### src/rtl/dataload_pkg.sv
// Shared types and sizing for the dataload/dataunload pair.
package dataload_pkg;

    localparam int unsigned WORD_WIDTH = 32;
    localparam int unsigned NUM_WORDS  = 8;

    typedef enum logic {
        IDLE = 1'b0,
        SEND = 1'b1
    } unload_state_t;

    typedef logic [WORD_WIDTH*NUM_WORDS-1:0] result_vec_t;

endpackage

### src/rtl/dataunload.sv
// Result serializer: captures a parallel result vector and streams it out one word per handshake.
// Optional macro DATAUNLOAD_MSW_FIRST_EN reverses word order (most-significant word first).
module dataunload #(
    parameter int unsigned WORD_WIDTH = dataload_pkg::WORD_WIDTH,
    parameter int unsigned NUM_WORDS  = dataload_pkg::NUM_WORDS
) (
    input  logic                           clk,
    input  logic                           rst_n,
    input  logic [WORD_WIDTH*NUM_WORDS-1:0] result_i,
    input  logic                           result_valid_i,
    output logic                           result_ready_o,
    output logic [WORD_WIDTH-1:0]          data_o,
    output logic                           data_valid_o,
    input  logic                           data_ready_i,
    output logic                           unload_done_o
);

    import dataload_pkg::unload_state_t;
    import dataload_pkg::IDLE;
    import dataload_pkg::SEND;

    localparam int unsigned VEC_W = WORD_WIDTH * NUM_WORDS;
    localparam int unsigned CNT_W = (NUM_WORDS > 1) ? $clog2(NUM_WORDS) : 1;
    localparam logic [CNT_W-1:0] LAST_CNT = CNT_W'(NUM_WORDS - 1);

    unload_state_t           state_q, state_d;
    logic [CNT_W-1:0]        cnt_q, cnt_d;
    logic [VEC_W-1:0]        cap_q, cap_d;
    logic [WORD_WIDTH-1:0]   data_q, data_d;
    logic                    valid_q, valid_d;
    logic                    done_q, done_d;
    logic                    last_word;

    // Maps a send position to the word it carries.
    function automatic logic [WORD_WIDTH-1:0] sel_word(input logic [VEC_W-1:0] vec,
                                                        input logic [CNT_W-1:0] pos);
        int unsigned idx;
`ifdef DATAUNLOAD_MSW_FIRST_EN
        idx = NUM_WORDS - 1 - 32'(pos);
`else
        idx = 32'(pos);
`endif
        return vec[idx*WORD_WIDTH +: WORD_WIDTH];
    endfunction

    assign last_word      = (cnt_q == LAST_CNT);
    // Opens on the last-word handshake so the next vector follows with no bubble.
    assign result_ready_o = (state_q == IDLE) ||
                            ((state_q == SEND) && last_word && data_ready_i);

    always_comb begin
        state_d = state_q;
        cnt_d   = cnt_q;
        cap_d   = cap_q;
        done_d  = 1'b0;
        case (state_q)
            IDLE: begin
                if (result_valid_i) begin
                    cap_d   = result_i;
                    cnt_d   = '0;
                    state_d = SEND;
                end
            end
            SEND: begin
                if (data_ready_i) begin
                    if (!last_word) begin
                        cnt_d = cnt_q + 1'b1;
                    end else begin
                        done_d = 1'b1;
                        if (result_valid_i) begin
                            cap_d = result_i;
                            cnt_d = '0;
                        end else begin
                            state_d = IDLE;
                        end
                    end
                end
            end
            default: state_d = IDLE;
        endcase
        valid_d = (state_d == SEND);
        data_d  = valid_d ? sel_word(cap_d, cnt_d) : '0;
    end

    always_ff @(posedge clk or negedge rst_n) begin
        if (!rst_n) begin
            state_q <= IDLE;
            cnt_q   <= '0;
            cap_q   <= '0;
            data_q  <= '0;
            valid_q <= 1'b0;
            done_q  <= 1'b0;
        end else begin
            state_q <= state_d;
            cnt_q   <= cnt_d;
            cap_q   <= cap_d;
            data_q  <= data_d;
            valid_q <= valid_d;
            done_q  <= done_d;
        end
    end

    assign data_o        = data_q;
    assign data_valid_o  = valid_q;
    assign unload_done_o = done_q;

endmodule

### config.mk
export PLATFORM = ihp-sg13g2
export DESIGN_NAME = dataunload
export DESIGN_NICKNAME = d
export VERILOG_FILES = /design/src/rtl/dataload_pkg.sv /design/src/rtl/dataunload.sv
export SDC_FILE = /design/constraint.sdc
export NUM_CORES = 1
export LEC_CHECK = 0
export ABC_CLOCK_PERIOD_IN_PS = 3200
export BUFFER_PORTS_ARGS = -buffer_cell sg13g2_buf_2
export CAP_MARGIN = 20
export CORE_MARGIN = 22
export CORE_UTILIZATION = 56
export CTS_CLUSTER_DIAMETER = 60
export DETAILED_ROUTE_END_ITERATION = 7
export PLACE_DENSITY = 0.83
export SLEW_MARGIN = 20
export SYNTH_ARGS = -nofsm -noshare
export SYNTH_HDL_FRONTEND = slang
export SYNTH_SLANG_ARGS = --single-unit
### constraint.sdc
create_clock -name clk -period 3.2 [get_ports clk]
set_input_delay 0.16 -clock clk [delete_from_list [all_inputs] [get_ports clk]]
set_output_delay 0.16 -clock clk [all_outputs]
set_load 0.05 [all_outputs]
==> impl_metrics.csv, run 1 <==
group,metric,value,unit
run_status,outcome,"complete, no violations",
timing,rsz0062_at_grt,"no",
critical_path,path_class,"reg -> reg",
pwr,p_per_area,544,nW/um^2
timing,drv_fanout,0,
placement,gp_congestion,0.618,
global_route,grt_util_metal2,28.4,%
global_route,antenna_found_initial,0,
global_route,first_global_vias,11200,
synthesis,ys_types,36,
floorplanning,row_count,56,
routing,vias,10700,
routing,drt_wl_total,59.7,mm
floorplanning,core,45600,sq um
critical_path,cp_num_buf_inv,3,
floorplanning,nWellTaps,0,
timing,finClkSkew,0.00662,ns
layout,layout-drive-gt1-share,27.3,%
cts,cts-root-buf,"buf_8",
pwr,vdd_drop_max,6050,uV
critical_path,cp.arrival,2.34,ns
global_route,grtUsagemetal4,0.389,%
layout,area_growth,16.0,%
layout,instances_no_fill,1569,
timing,tightest_slew,0.421,ns
layout,seq_area,14400,sq um
routing,drc,0,
critical_path,critPathTopFamily,"buffers and inverters",
synthesis,yosys_warnings,1,
global_route,metal3_usage,17.5,%
timing,hold_viol_final,0,
layout,final_common_cell,"buf_2",
pwr,total_leakage_power,1210,nW
min_path,hold_path_startpoint,"result_i[149]",
timing,clock.fmax,0.462,GHz
layout,final_net_count,1823,
placement,place_inst,1513,
critical_path,path_max_fanout,8,
global_route,grt_max_degree,9,
synthesis,seq_area_frac_synth,55.0,%
timing,fin_crit,2.17,ns
critical_path,critPathMaxStageDelay,0.33,ns
cts,cts_buffers,47,
critical_path,r2r-start,"cnt_q[0]$_DFF_PN0_",
layout,most-common-layout-cells,"295 x buf_2, 293 x dfrbpq_1, 252 x mux2_1, 165 x buf_1, 129 x nor2_1",
cts,cts.htree.levels,3,
floorplanning,die_h,260,microns
cts,path_clk_slew,0.03,ns
cts,cts_setup_buffers,0,
layout,multi_input_area,9900,sq um
placement,dp_worst_setup_slack,1.05,ns
routing,routedWlPerCell,38.0,microns
global_route,grt-ovfl-total,0,
global_route,grt_usage,11.3,%
routing,postRouteAntennaNets,0,
critical_path,crit_path_cell_trace,"nand4_1 -> a21oi_2 -> buf_1 -> buf_1 -> buf_1 -> mux2_2 -> a22oi_1 -> a22oi_1",
synthesis,avgSynthCellArea,22.7,sq um
routing,dr.pass1.iters,5,
global_route,grt_pass1_wl,87.9,mm
run,maxCapViolCount,0,
min_path,hold_path_class,"in -> reg",
cts,clk_latency,0.30,ns
synthesis,ys_ff_latch,293,
timing,min_period_over_period,67.7,%
routing,vias_per_cell,6.80,
synthesis,synth_area,26100,sq um
timing,setup_violations,0,
synthesis,syn_inst,1149,
floorplanning,initial_utilization,57.2,%
cts,cts_buffer_depth,3,
critical_path,crit_required,3.37,ns
synthesis,synth_nets,1409,
critical_path,crit_slowest_cell,"nand4_1",
floorplanning,die_w,260,microns
global_route,grt.busiest_layer,"Metal2",
timing,setup_tns,0,ns
critical_path,crit_top_cell,"buf_1",
synthesis,yosys_most_used_dff,"dfrbpq_1",
layout,fillerInstances,2017,
timing,drv_slew,0,
routing,initialDrtViolationCount,536,
placement,dpl.hpwl,47.7,mm
critical_path,end_kind,"flop",
pwr,finalPower,0.0165,W
floorplanning,io_pins,295,
critical_path,crit_path_start,"cnt_q[0]$_DFF_PN0_",
timing,fin_hold_ws,0.0444,ns
cts,cts_tree,"built",
placement,port-buffer-count,294,
critical_path,critPathLaunchType,"flop",
timing,relSlewSlack,83.2,%
timing,post-route-worst-setup-slack,1.03,ns
layout,antennaDiodeCount,0,
floorplanning,die-area,67600,sq um
cts,cts.sinks,293,
## synth_stat cells (all sizes together) (3+ instances only)
cell / instances / area share, %
nor2: 134 / 3.8
a22oi: 93 / 3.9
dfrbpq: 293 / 55
buf: 96 / 6.9
and2: 4 / 0.14
mux2: 318 / 23
inv: 9 / 0.23
a21oi: 67 / 2.3
nand2: 7 / 0.21
a21o: 5 / 0.24
nor4: 32 / 1.4
nor3: 31 / 1.1
or3: 3 / 0.15
o21ai: 36 / 1.3
nand2b: 5 / 0.17
nor2b: 3 / 0.12
nand3: 5 / 0.17
or2: 3 / 0.10
## state kept, by name (all words and copies together) (netlist names)
name           count
cnt_q              3
cap_q            256
unload_done_o      1
data_valid_o       1
data_o            32
## routing by layer
layer	routed length, microns	vias up	share of wire (%)
Metal5	5	-	0.0084
Metal4	1870	2	3.1
Metal3	26200	279	44
Metal2	31700	5157	53
Metal1	-	5227	-
## power by group
group	switching, W	internal, W
logic	0.00274	0.00247
clock network	0.00107	0.00204
registers	0.000609	0.00755
total	0.00442	0.0121
## timing repair
action | 4_1_cts | 5_1_grt
hold buffers | 0 | 1
endpoints found under the hold margin | 0 | 1
gates resized for setup | 0 | 0
## worst register-to-register path: stages (launching register included)
cell and delay (ns):
dfrbpq_1 0.26, nand4_1 0.33, a21oi_2 0.28, buf_1 0.24, buf_1 0.25, buf_1 0.26
mux2_2 0.24, a22oi_1 0.10, a22oi_1 0.09
## logic make-up (layout without fill, tap and decap cells)
family,Yosys count,after routing,share of synthesized area [%]
multiplexers,318,318,22.6
flip-flops,293,293,55.0
AND/OR/NAND/NOR,229,229,7.48
AO/OA/AOI/OAI,202,202,7.76
buffers and inverters,105,525,7.09
XOR/XNOR,2,2,0.111
## metrics by stage
stage	area [sq um]	utilization [%]
final	30300	66.4
after detailed placement	28200	61.8
after global placement	28200	61.8
after CTS	30300	66.4
after global routing	30300	66.4
after floorplan	26100	-
## worst paths after layout
kind                       slack (ns)  cells past startpoint                   end
setup / recovery                 1.03                      8  data_o[21]$_DFF_PN0_
min in group asynchronous        0.08                      1  cap_q[254]$_DFF_PN0_
setup reg to reg                 1.03                      8  data_o[21]$_DFF_PN0_
hold reg to reg                  0.30                      2   cap_q[92]$_DFF_PN0_
hold / removal                   0.04                      2  cap_q[149]$_DFF_PN0_
max in group asynchronous        2.07                      5  cap_q[169]$_DFF_PN0_
## final cells by class
class / count / share of cell area, %
Multi-Input combinational cell: 751 / 32.7
Inverter: 9 / 0.198
Clock inverter: 5 / 0.108
Clock buffer: 50 / 6.77
Timing Repair Buffer: 461 / 12.8
Sequential cell: 293 / 47.4
No activity file was read; power rests on OpenSTA's default activity.
==> run 2, diff against run 1 <==
--- a/config.mk
+++ b/config.mk
@@ -5,7 +5,7 @@
 export SDC_FILE = /design/constraint.sdc
 export NUM_CORES = 1
 export LEC_CHECK = 0
-export ABC_CLOCK_PERIOD_IN_PS = 3200
+export ABC_CLOCK_PERIOD_IN_PS = 2050
 export BUFFER_PORTS_ARGS = -buffer_cell sg13g2_buf_2
 export CAP_MARGIN = 20
 export CORE_MARGIN = 22
==> constraint.sdc (replaced) <==
create_clock -name clk -period 2.05 [get_ports clk]
set_input_delay 0.1025 -clock clk [delete_from_list [all_inputs] [get_ports clk]]
set_output_delay 0.1025 -clock clk [all_outputs]
set_load 0.05 [all_outputs]
==> run 2 against run 1 <==
Effect of this change: setup slack got worse by 0.82 ns; register-to-register slack got worse by 0.82 ns; clock-buffer cell count increased by 10; routed wire length increased by 22%; cell count increased by 18%; flip-flop and latch count unchanged; clock power increased by 87%; clock skew increased by 0.0056 ns; sequential share of layout area decreased by 6.5 points; non-clock buffer count increased by 274; worst hold slack got worse by 0.025 ns; design area increased by 16%; critical endpoint is now data_o[12]$_DFF_PN0_; largest cell class unchanged.
==> impl_metrics.csv, run 2 (synthesized netlist as in run 1, its figures left out) <==
group,metric,value,unit
critical_path,cp.arrival,2.03,ns
pwr,vdd_drop_max,9370,uV
layout,fillerInstances,1570,
critical_path,critPathLaunchType,"flop",
timing,drv_fanout,0,
cts,clk_latency,0.33,ns
layout,largest_reg_flops,256,
pwr,p_per_area,784,nW/um^2
cts,cts.htree.levels,3,
layout,layout-drive-gt1-share,25.4,%
global_route,antenna_found_initial,0,
layout,multi_input_area,9900,sq um
min_path,hold_path_startpoint,"result_i[109]",
critical_path,crit_required,2.24,ns
min_path,hold-path-cell-count,2,
timing,finClkSkew,0.0122,ns
timing,fin_hold_ws,0.0192,ns
timing,min_period_over_period,89.7,%
floorplanning,row_count,56,
global_route,grt_usage,13.7,%
timing,clock.fmax,0.544,GHz
timing,setup_violations,0,
min_path,holdPathEnd,"cap_q[109]$_DFF_PN0_",
timing,fin_crit,1.84,ns
layout,finalCoreUtilization,77.0,%
routing,drt_wl_total,73.0,mm
timing,rsz0062_at_grt,"no",
layout,instances_no_fill,1858,
timing,relSlewSlack,85.3,%
routing,postRouteAntennaNets,0,
layout,final_common_cell,"buf_2",
run,maxCapViolCount,0,
floorplanning,core,45600,sq um
routing,drc,0,
cts,cts_setup_buffers,0,
min_path,hold_path_class,"in -> reg",
timing,hold_viol_final,0,
global_route,grt_max_degree,9,
critical_path,r2r-start,"cnt_q[0]$_DFF_PN0_",
global_route,grt_pass1_wl,105,mm
routing,dr.pass1.iters,4,
layout,seq_area,14400,sq um
pwr,finalPower,0.0275,W
critical_path,r2r_end,"data_o[12]$_DFF_PN0_",
layout,antennaDiodeCount,0,
routing,vias,12700,
routing,vias_per_cell,6.85,
layout,most-common-layout-cells,"318 x buf_2, 293 x dfrbpq_1, 252 x mux2_1, 245 x dlygate4sd3_1, 165 x buf_1",
routing,routedWlPerCell,39.3,microns
floorplanning,nWellTaps,0,
timing,drv_slew,0,
placement,gp_congestion,0.613,
floorplanning,die_h,260,microns
global_route,first_global_vias,12600,
placement,dpl.hpwl,48.7,mm
cts,cts-root-buf,"buf_8",
timing,tightest_slew,0.369,ns
cts,cts.sinks,293,
critical_path,end_kind,"flop",
pwr,total_leakage_power,1040,nW
layout,area_growth,34.5,%
critical_path,reg2reg_slack,0.21,ns
floorplanning,die_w,260,microns
floorplanning,die-area,67600,sq um
routing,initialDrtViolationCount,904,
cts,cts_tree,"built",
placement,port-buffer-count,294,
critical_path,r2r_cells,7,
floorplanning,initial_utilization,57.2,%
global_route,grt-ovfl-total,0,
critical_path,path_max_fanout,8,
layout,final_net_count,2100,
cts,cts_buffer_depth,3,
layout,top_register,"cap_q",
critical_path,path_class,"reg -> reg",
placement,place_inst,1543,
floorplanning,io_pins,295,
cts,path_clk_slew,0.03,ns
timing,setup_tns,0,ns
cts,cts_buffers,50,
run_status,outcome,"complete, no violations",
-- run 2: area by class of cell --
| cell class | count | share of cell area [%] |
|---|---|---|
| clock buffer | 60 | 7.13 |
| clock inverter | 10 | 0.217 |
| timing repair buffer | 735 | 23.4 |
| sequential | 293 | 40.9 |
| inverter | 9 | 0.171 |
| multi-input combinational | 751 | 28.2 |
-- run 2: power breakdown --
| part | switching [W] | total [W] | internal (W) |
|---|---|---|---|
| sequential | 0.00110 | 0.0129 | 0.0118 |
| clock | 0.00193 | 0.00583 | 0.00391 |
| combinational | 0.00461 | 0.00882 | 0.00421 |
-- run 2: worst max path at each step --
stage	startpoint	to	cells past startpoint
2_1_floorplan	data_valid_o$_DFF_PN0_	data_o[10]$_DFF_PN0_	8
3_3_place_gp	cnt_q[0]$_DFF_PN0_	data_o[12]$_DFF_PN0_	7
3_5_place_dp	cnt_q[0]$_DFF_PN0_	data_o[26]$_DFF_PN0_	8
4_1_cts	cnt_q[0]$_DFF_PN0_	data_o[26]$_DFF_PN0_	8
5_1_grt	cnt_q[2]$_DFF_PN0_	data_o[9]$_DFF_PN0_	10
6_report	cnt_q[0]$_DFF_PN0_	data_o[12]$_DFF_PN0_	7
-- run 2: per-stage QoR --
stage | cell area, sq um | setup slack, ns
floorplan | 26100 | 0.693
global placement | 28500 | 0.386
detailed placement | 28500 | 0.283
CTS | 35000 | 0.267
global route | 35100 | 0.0963
finish | 35100 | 0.212
-- run 2: critical path, stage by stage (launching register included) --
cell and delay [ns]:
dfrbpq_1 0.28, xor2_1 0.22, a21oi_1 0.16, nor2_1 0.32, buf_2 0.21, buf_1 0.20
a22oi_1 0.20, a22oi_1 0.11
-- run 2: timing repair --
action | 4_1_cts | 5_1_grt
endpoints found under the hold margin | 236 | 11
hold buffers | 236 | 9
resized for setup | 0 | 0
-- run 2: per-layer routing --
layer	wire [microns]	vias to the layer above	track usage [%]
Metal1	-	5814	-
Metal2	38700	6220	36.4
Metal3	29100	690	19.2
Metal4	5220	9	1.19
Metal5	32	-	0
==> run 3, diff against run 2 <==
--- a/config.mk
+++ b/config.mk
@@ -6,13 +6,13 @@
 export NUM_CORES = 1
 export LEC_CHECK = 0
 export ABC_CLOCK_PERIOD_IN_PS = 2050
-export BUFFER_PORTS_ARGS = -buffer_cell sg13g2_buf_2
 export CAP_MARGIN = 20
 export CORE_MARGIN = 22
 export CORE_UTILIZATION = 56
 export CTS_CLUSTER_DIAMETER = 60
 export DETAILED_ROUTE_END_ITERATION = 7
-export PLACE_DENSITY = 0.83
+export DONT_BUFFER_PORTS = 1
+export PLACE_DENSITY = 0.76
 export SLEW_MARGIN = 20
 export SYNTH_ARGS = -nofsm -noshare
 export SYNTH_HDL_FRONTEND = slang
==> run 3 against run 2 <==
Effect of this change: the run now ends with hold timing unresolved; largest cell class unchanged; first-iteration DRC count up 3.5%; via count shrank 12%; setup slack got worse by 0.12 ns; routed wire length down 7.6%.
==> impl_metrics.csv, run 3 (synthesized netlist as in run 1, its figures left out) <==
group,metric,value,unit
run_status,outcome,"complete, but fails checks",
run_status,violations,"hold timing",
run,maxCapViolCount,0,
placement,dpl.hpwl,43.7,mm
global_route,first_global_vias,11400,
pwr,switching_share,27.4,%
layout,most-common-layout-cells,"293 x dfrbpq_1, 257 x dlygate4sd3_1, 252 x mux2_1, 128 x nor2_1, 117 x buf_1",
pwr,power_frac_seq,49.2,%
critical_path,cp-endpoint,"data_o[22]$_DFF_PN0_",
timing,drv_slew,0,
cts,cts.sinks,293,
cts,cts_buffers,50,
critical_path,crit_required,2.23,ns
floorplanning,initial_utilization,57.2,%
routing,vias_per_cell,7.40,
layout,top_register,"cap_q",
layout,largest_reg_flops,256,
cts,cts-root-buf,"buf_8",
cts,cts.htree.levels,3,
routing,dr.pass1.iters,5,
floorplanning,core,45600,sq um
routing,drt_wl_total,67.4,mm
pwr,total_leakage_power,1190,nW
placement,place_inst,1192,
floorplanning,row_count,56,
global_route,grt-ovfl-total,0,
pwr,vdd_drop_max,30100,uV
layout,seq_area,14400,sq um
global_route,grt_max_degree,294,
critical_path,end_kind,"flop",
timing,min_period_over_period,95.7,%
critical_path,r2r_end,"data_o[22]$_DFF_PN0_",
timing,relSlewSlack,71.7,%
floorplanning,nWellTaps,0,
timing,finClkSkew,0.00933,ns
cts,cts_buffer_depth,3,
routing,routedWlPerCell,44.4,microns
timing,fin_hold_ws,-0.0731,ns
critical_path,path_class,"reg -> reg",
critical_path,critPathLaunchType,"flop",
timing,clock.fmax,0.510,GHz
pwr,p_sw,0.00746,W
layout,antennaDiodeCount,0,
global_route,grt_usage,12.8,%
placement,dp_worst_setup_slack,0.124,ns
timing,tightest_slew,0.710,ns
pwr,p_per_area,842,nW/um^2
pwr,pwr-share-clk,21.9,%
timing,hold_viol_final,37,
cts,cts_tree,"built",
layout,final_common_cell,"dfrbpq_1",
routing,initialDrtViolationCount,936,
timing,drv_fanout,0,
cts,clk_latency,0.32,ns
timing,fin_crit,1.96,ns
layout,instances_no_fill,1520,
global_route,grt_pass1_wl,97.5,mm
routing,drc,0,
global_route,antenna_found_initial,0,
layout,multi_input_area,9900,sq um
timing,post-route-worst-setup-slack,0.0881,ns
timing,setup_tns,0,ns
critical_path,r2r-start,"cnt_q[0]$_DFF_PN0_",
routing,vias,11200,
routing,postRouteAntennaNets,0,
floorplanning,io_pins,295,
floorplanning,die-area,67600,sq um
critical_path,path_max_fanout,8,
cts,path_clk_slew,0.03,ns
placement,port-buffer-count,0,
layout,final_net_count,1763,
layout,fillerInstances,1682,
pwr,p_int,0.0198,W
critical_path,crit_path_start,"cnt_q[0]$_DFF_PN0_",
floorplanning,die_w,260,microns
critical_path,reg2reg_slack,0.09,ns
timing,setup_violations,0,
pwr,power_frac_comb,28.9,%
layout,area_growth,23.8,%
min_path,hold_path_class,"in -> async",
critical_path,r2r_cells,8,
critical_path,cp.arrival,2.14,ns
layout,layout-drive-gt1-share,11.3,%
floorplanning,die_h,260,microns
layout,finalCoreUtilization,70.8,%
timing,rsz0062_at_grt,"no",
placement,gp_congestion,0.595,
-- run 3: cell count changes in the layout (fill, tap and decap cells not counted), sizes merged --
| cell | delta |
|---|---|
| buf | -346 |
| dlygate4sd3 | +12 |
| inv | -4 |
-- run 3: worst min path at each step --
stage	startpoint	endpoint	slack (ns)	cells past startpoint
after global routing	rst_n	cap_q[24]$_DFF_PN0_	0.02	0
after global placement	result_i[81]	cap_q[81]$_DFF_PN0_	0.23	1
final	rst_n	cap_q[24]$_DFF_PN0_	-0.07	0
after floorplan	rst_n	cap_q[0]$_DFF_PN0_	0.20	0
after detailed placement	result_i[87]	cap_q[87]$_DFF_PN0_	0.23	1
after CTS	result_i[39]	cap_q[39]$_DFF_PN0_	-0.06	1
-- run 3: power by group through the flow --
| stage | registers (W) | clock network [W] | logic (W) |
|---|---|---|---|
| final | 0.0134 | 0.00596 | 0.00787 |
| after CTS | 0.0133 | 0.00589 | 0.00758 |
| after global routing | 0.0136 | 0.00615 | 0.00848 |
| after detailed placement | 0.0133 | 0 | 0.00720 |
| after floorplan | 0.0129 | 0 | 0.00606 |
| after global placement | 0.0133 | 0 | 0.00704 |
-- run 3: final cells by class --
class,instances,area share [%]
Sequential cell,293,44.4
Timing Repair Buffer,398,16.6
Multi-Input combinational cell,751,30.7
Clock inverter,6,0.124
Clock buffer,63,8.04
Inverter,9,0.185
-- run 3: per-layer routing --
| metal | wire (microns) | up-vias | track usage, % |
|---|---|---|---|
| Metal1 | - | 5132 | - |
| Metal2 | 36000 | 5560 | 33.9 |
| Metal3 | 27000 | 549 | 17.7 |
| Metal4 | 4420 | 2 | 1.37 |
| Metal5 | 14 | - | 0 |
-- run 3: per-stage QoR --
| stage | power, W | cell area (sq um) |
|---|---|---|
| finish | 0.0272 | 32300 |
| global route | 0.0282 | 32300 |
| CTS | 0.0268 | 32200 |
| detailed placement | 0.0205 | 25500 |
| global placement | 0.0203 | 25500 |
| floorplan | 0.0190 | 26100 |
-- run 3: worst max-delay path, stage by stage, from the launching register on --
cell and delay (ns):
dfrbpq_1 0.27, nand3_1 0.23, a221oi_1 0.32, buf_8 0.17
buf_4 0.13, buf_2 0.17, mux2_1 0.19, a22oi_1 0.21
a22oi_1 0.12
-- run 3: repair_timing --
action | 4_1_cts | 5_1_grt
hold endpoints to repair | 257 | 4
setup buffers | 0 | 2
setup endpoints to repair | 0 | 4
hold buffers | 253 | 4
resized for setup | 0 | 2
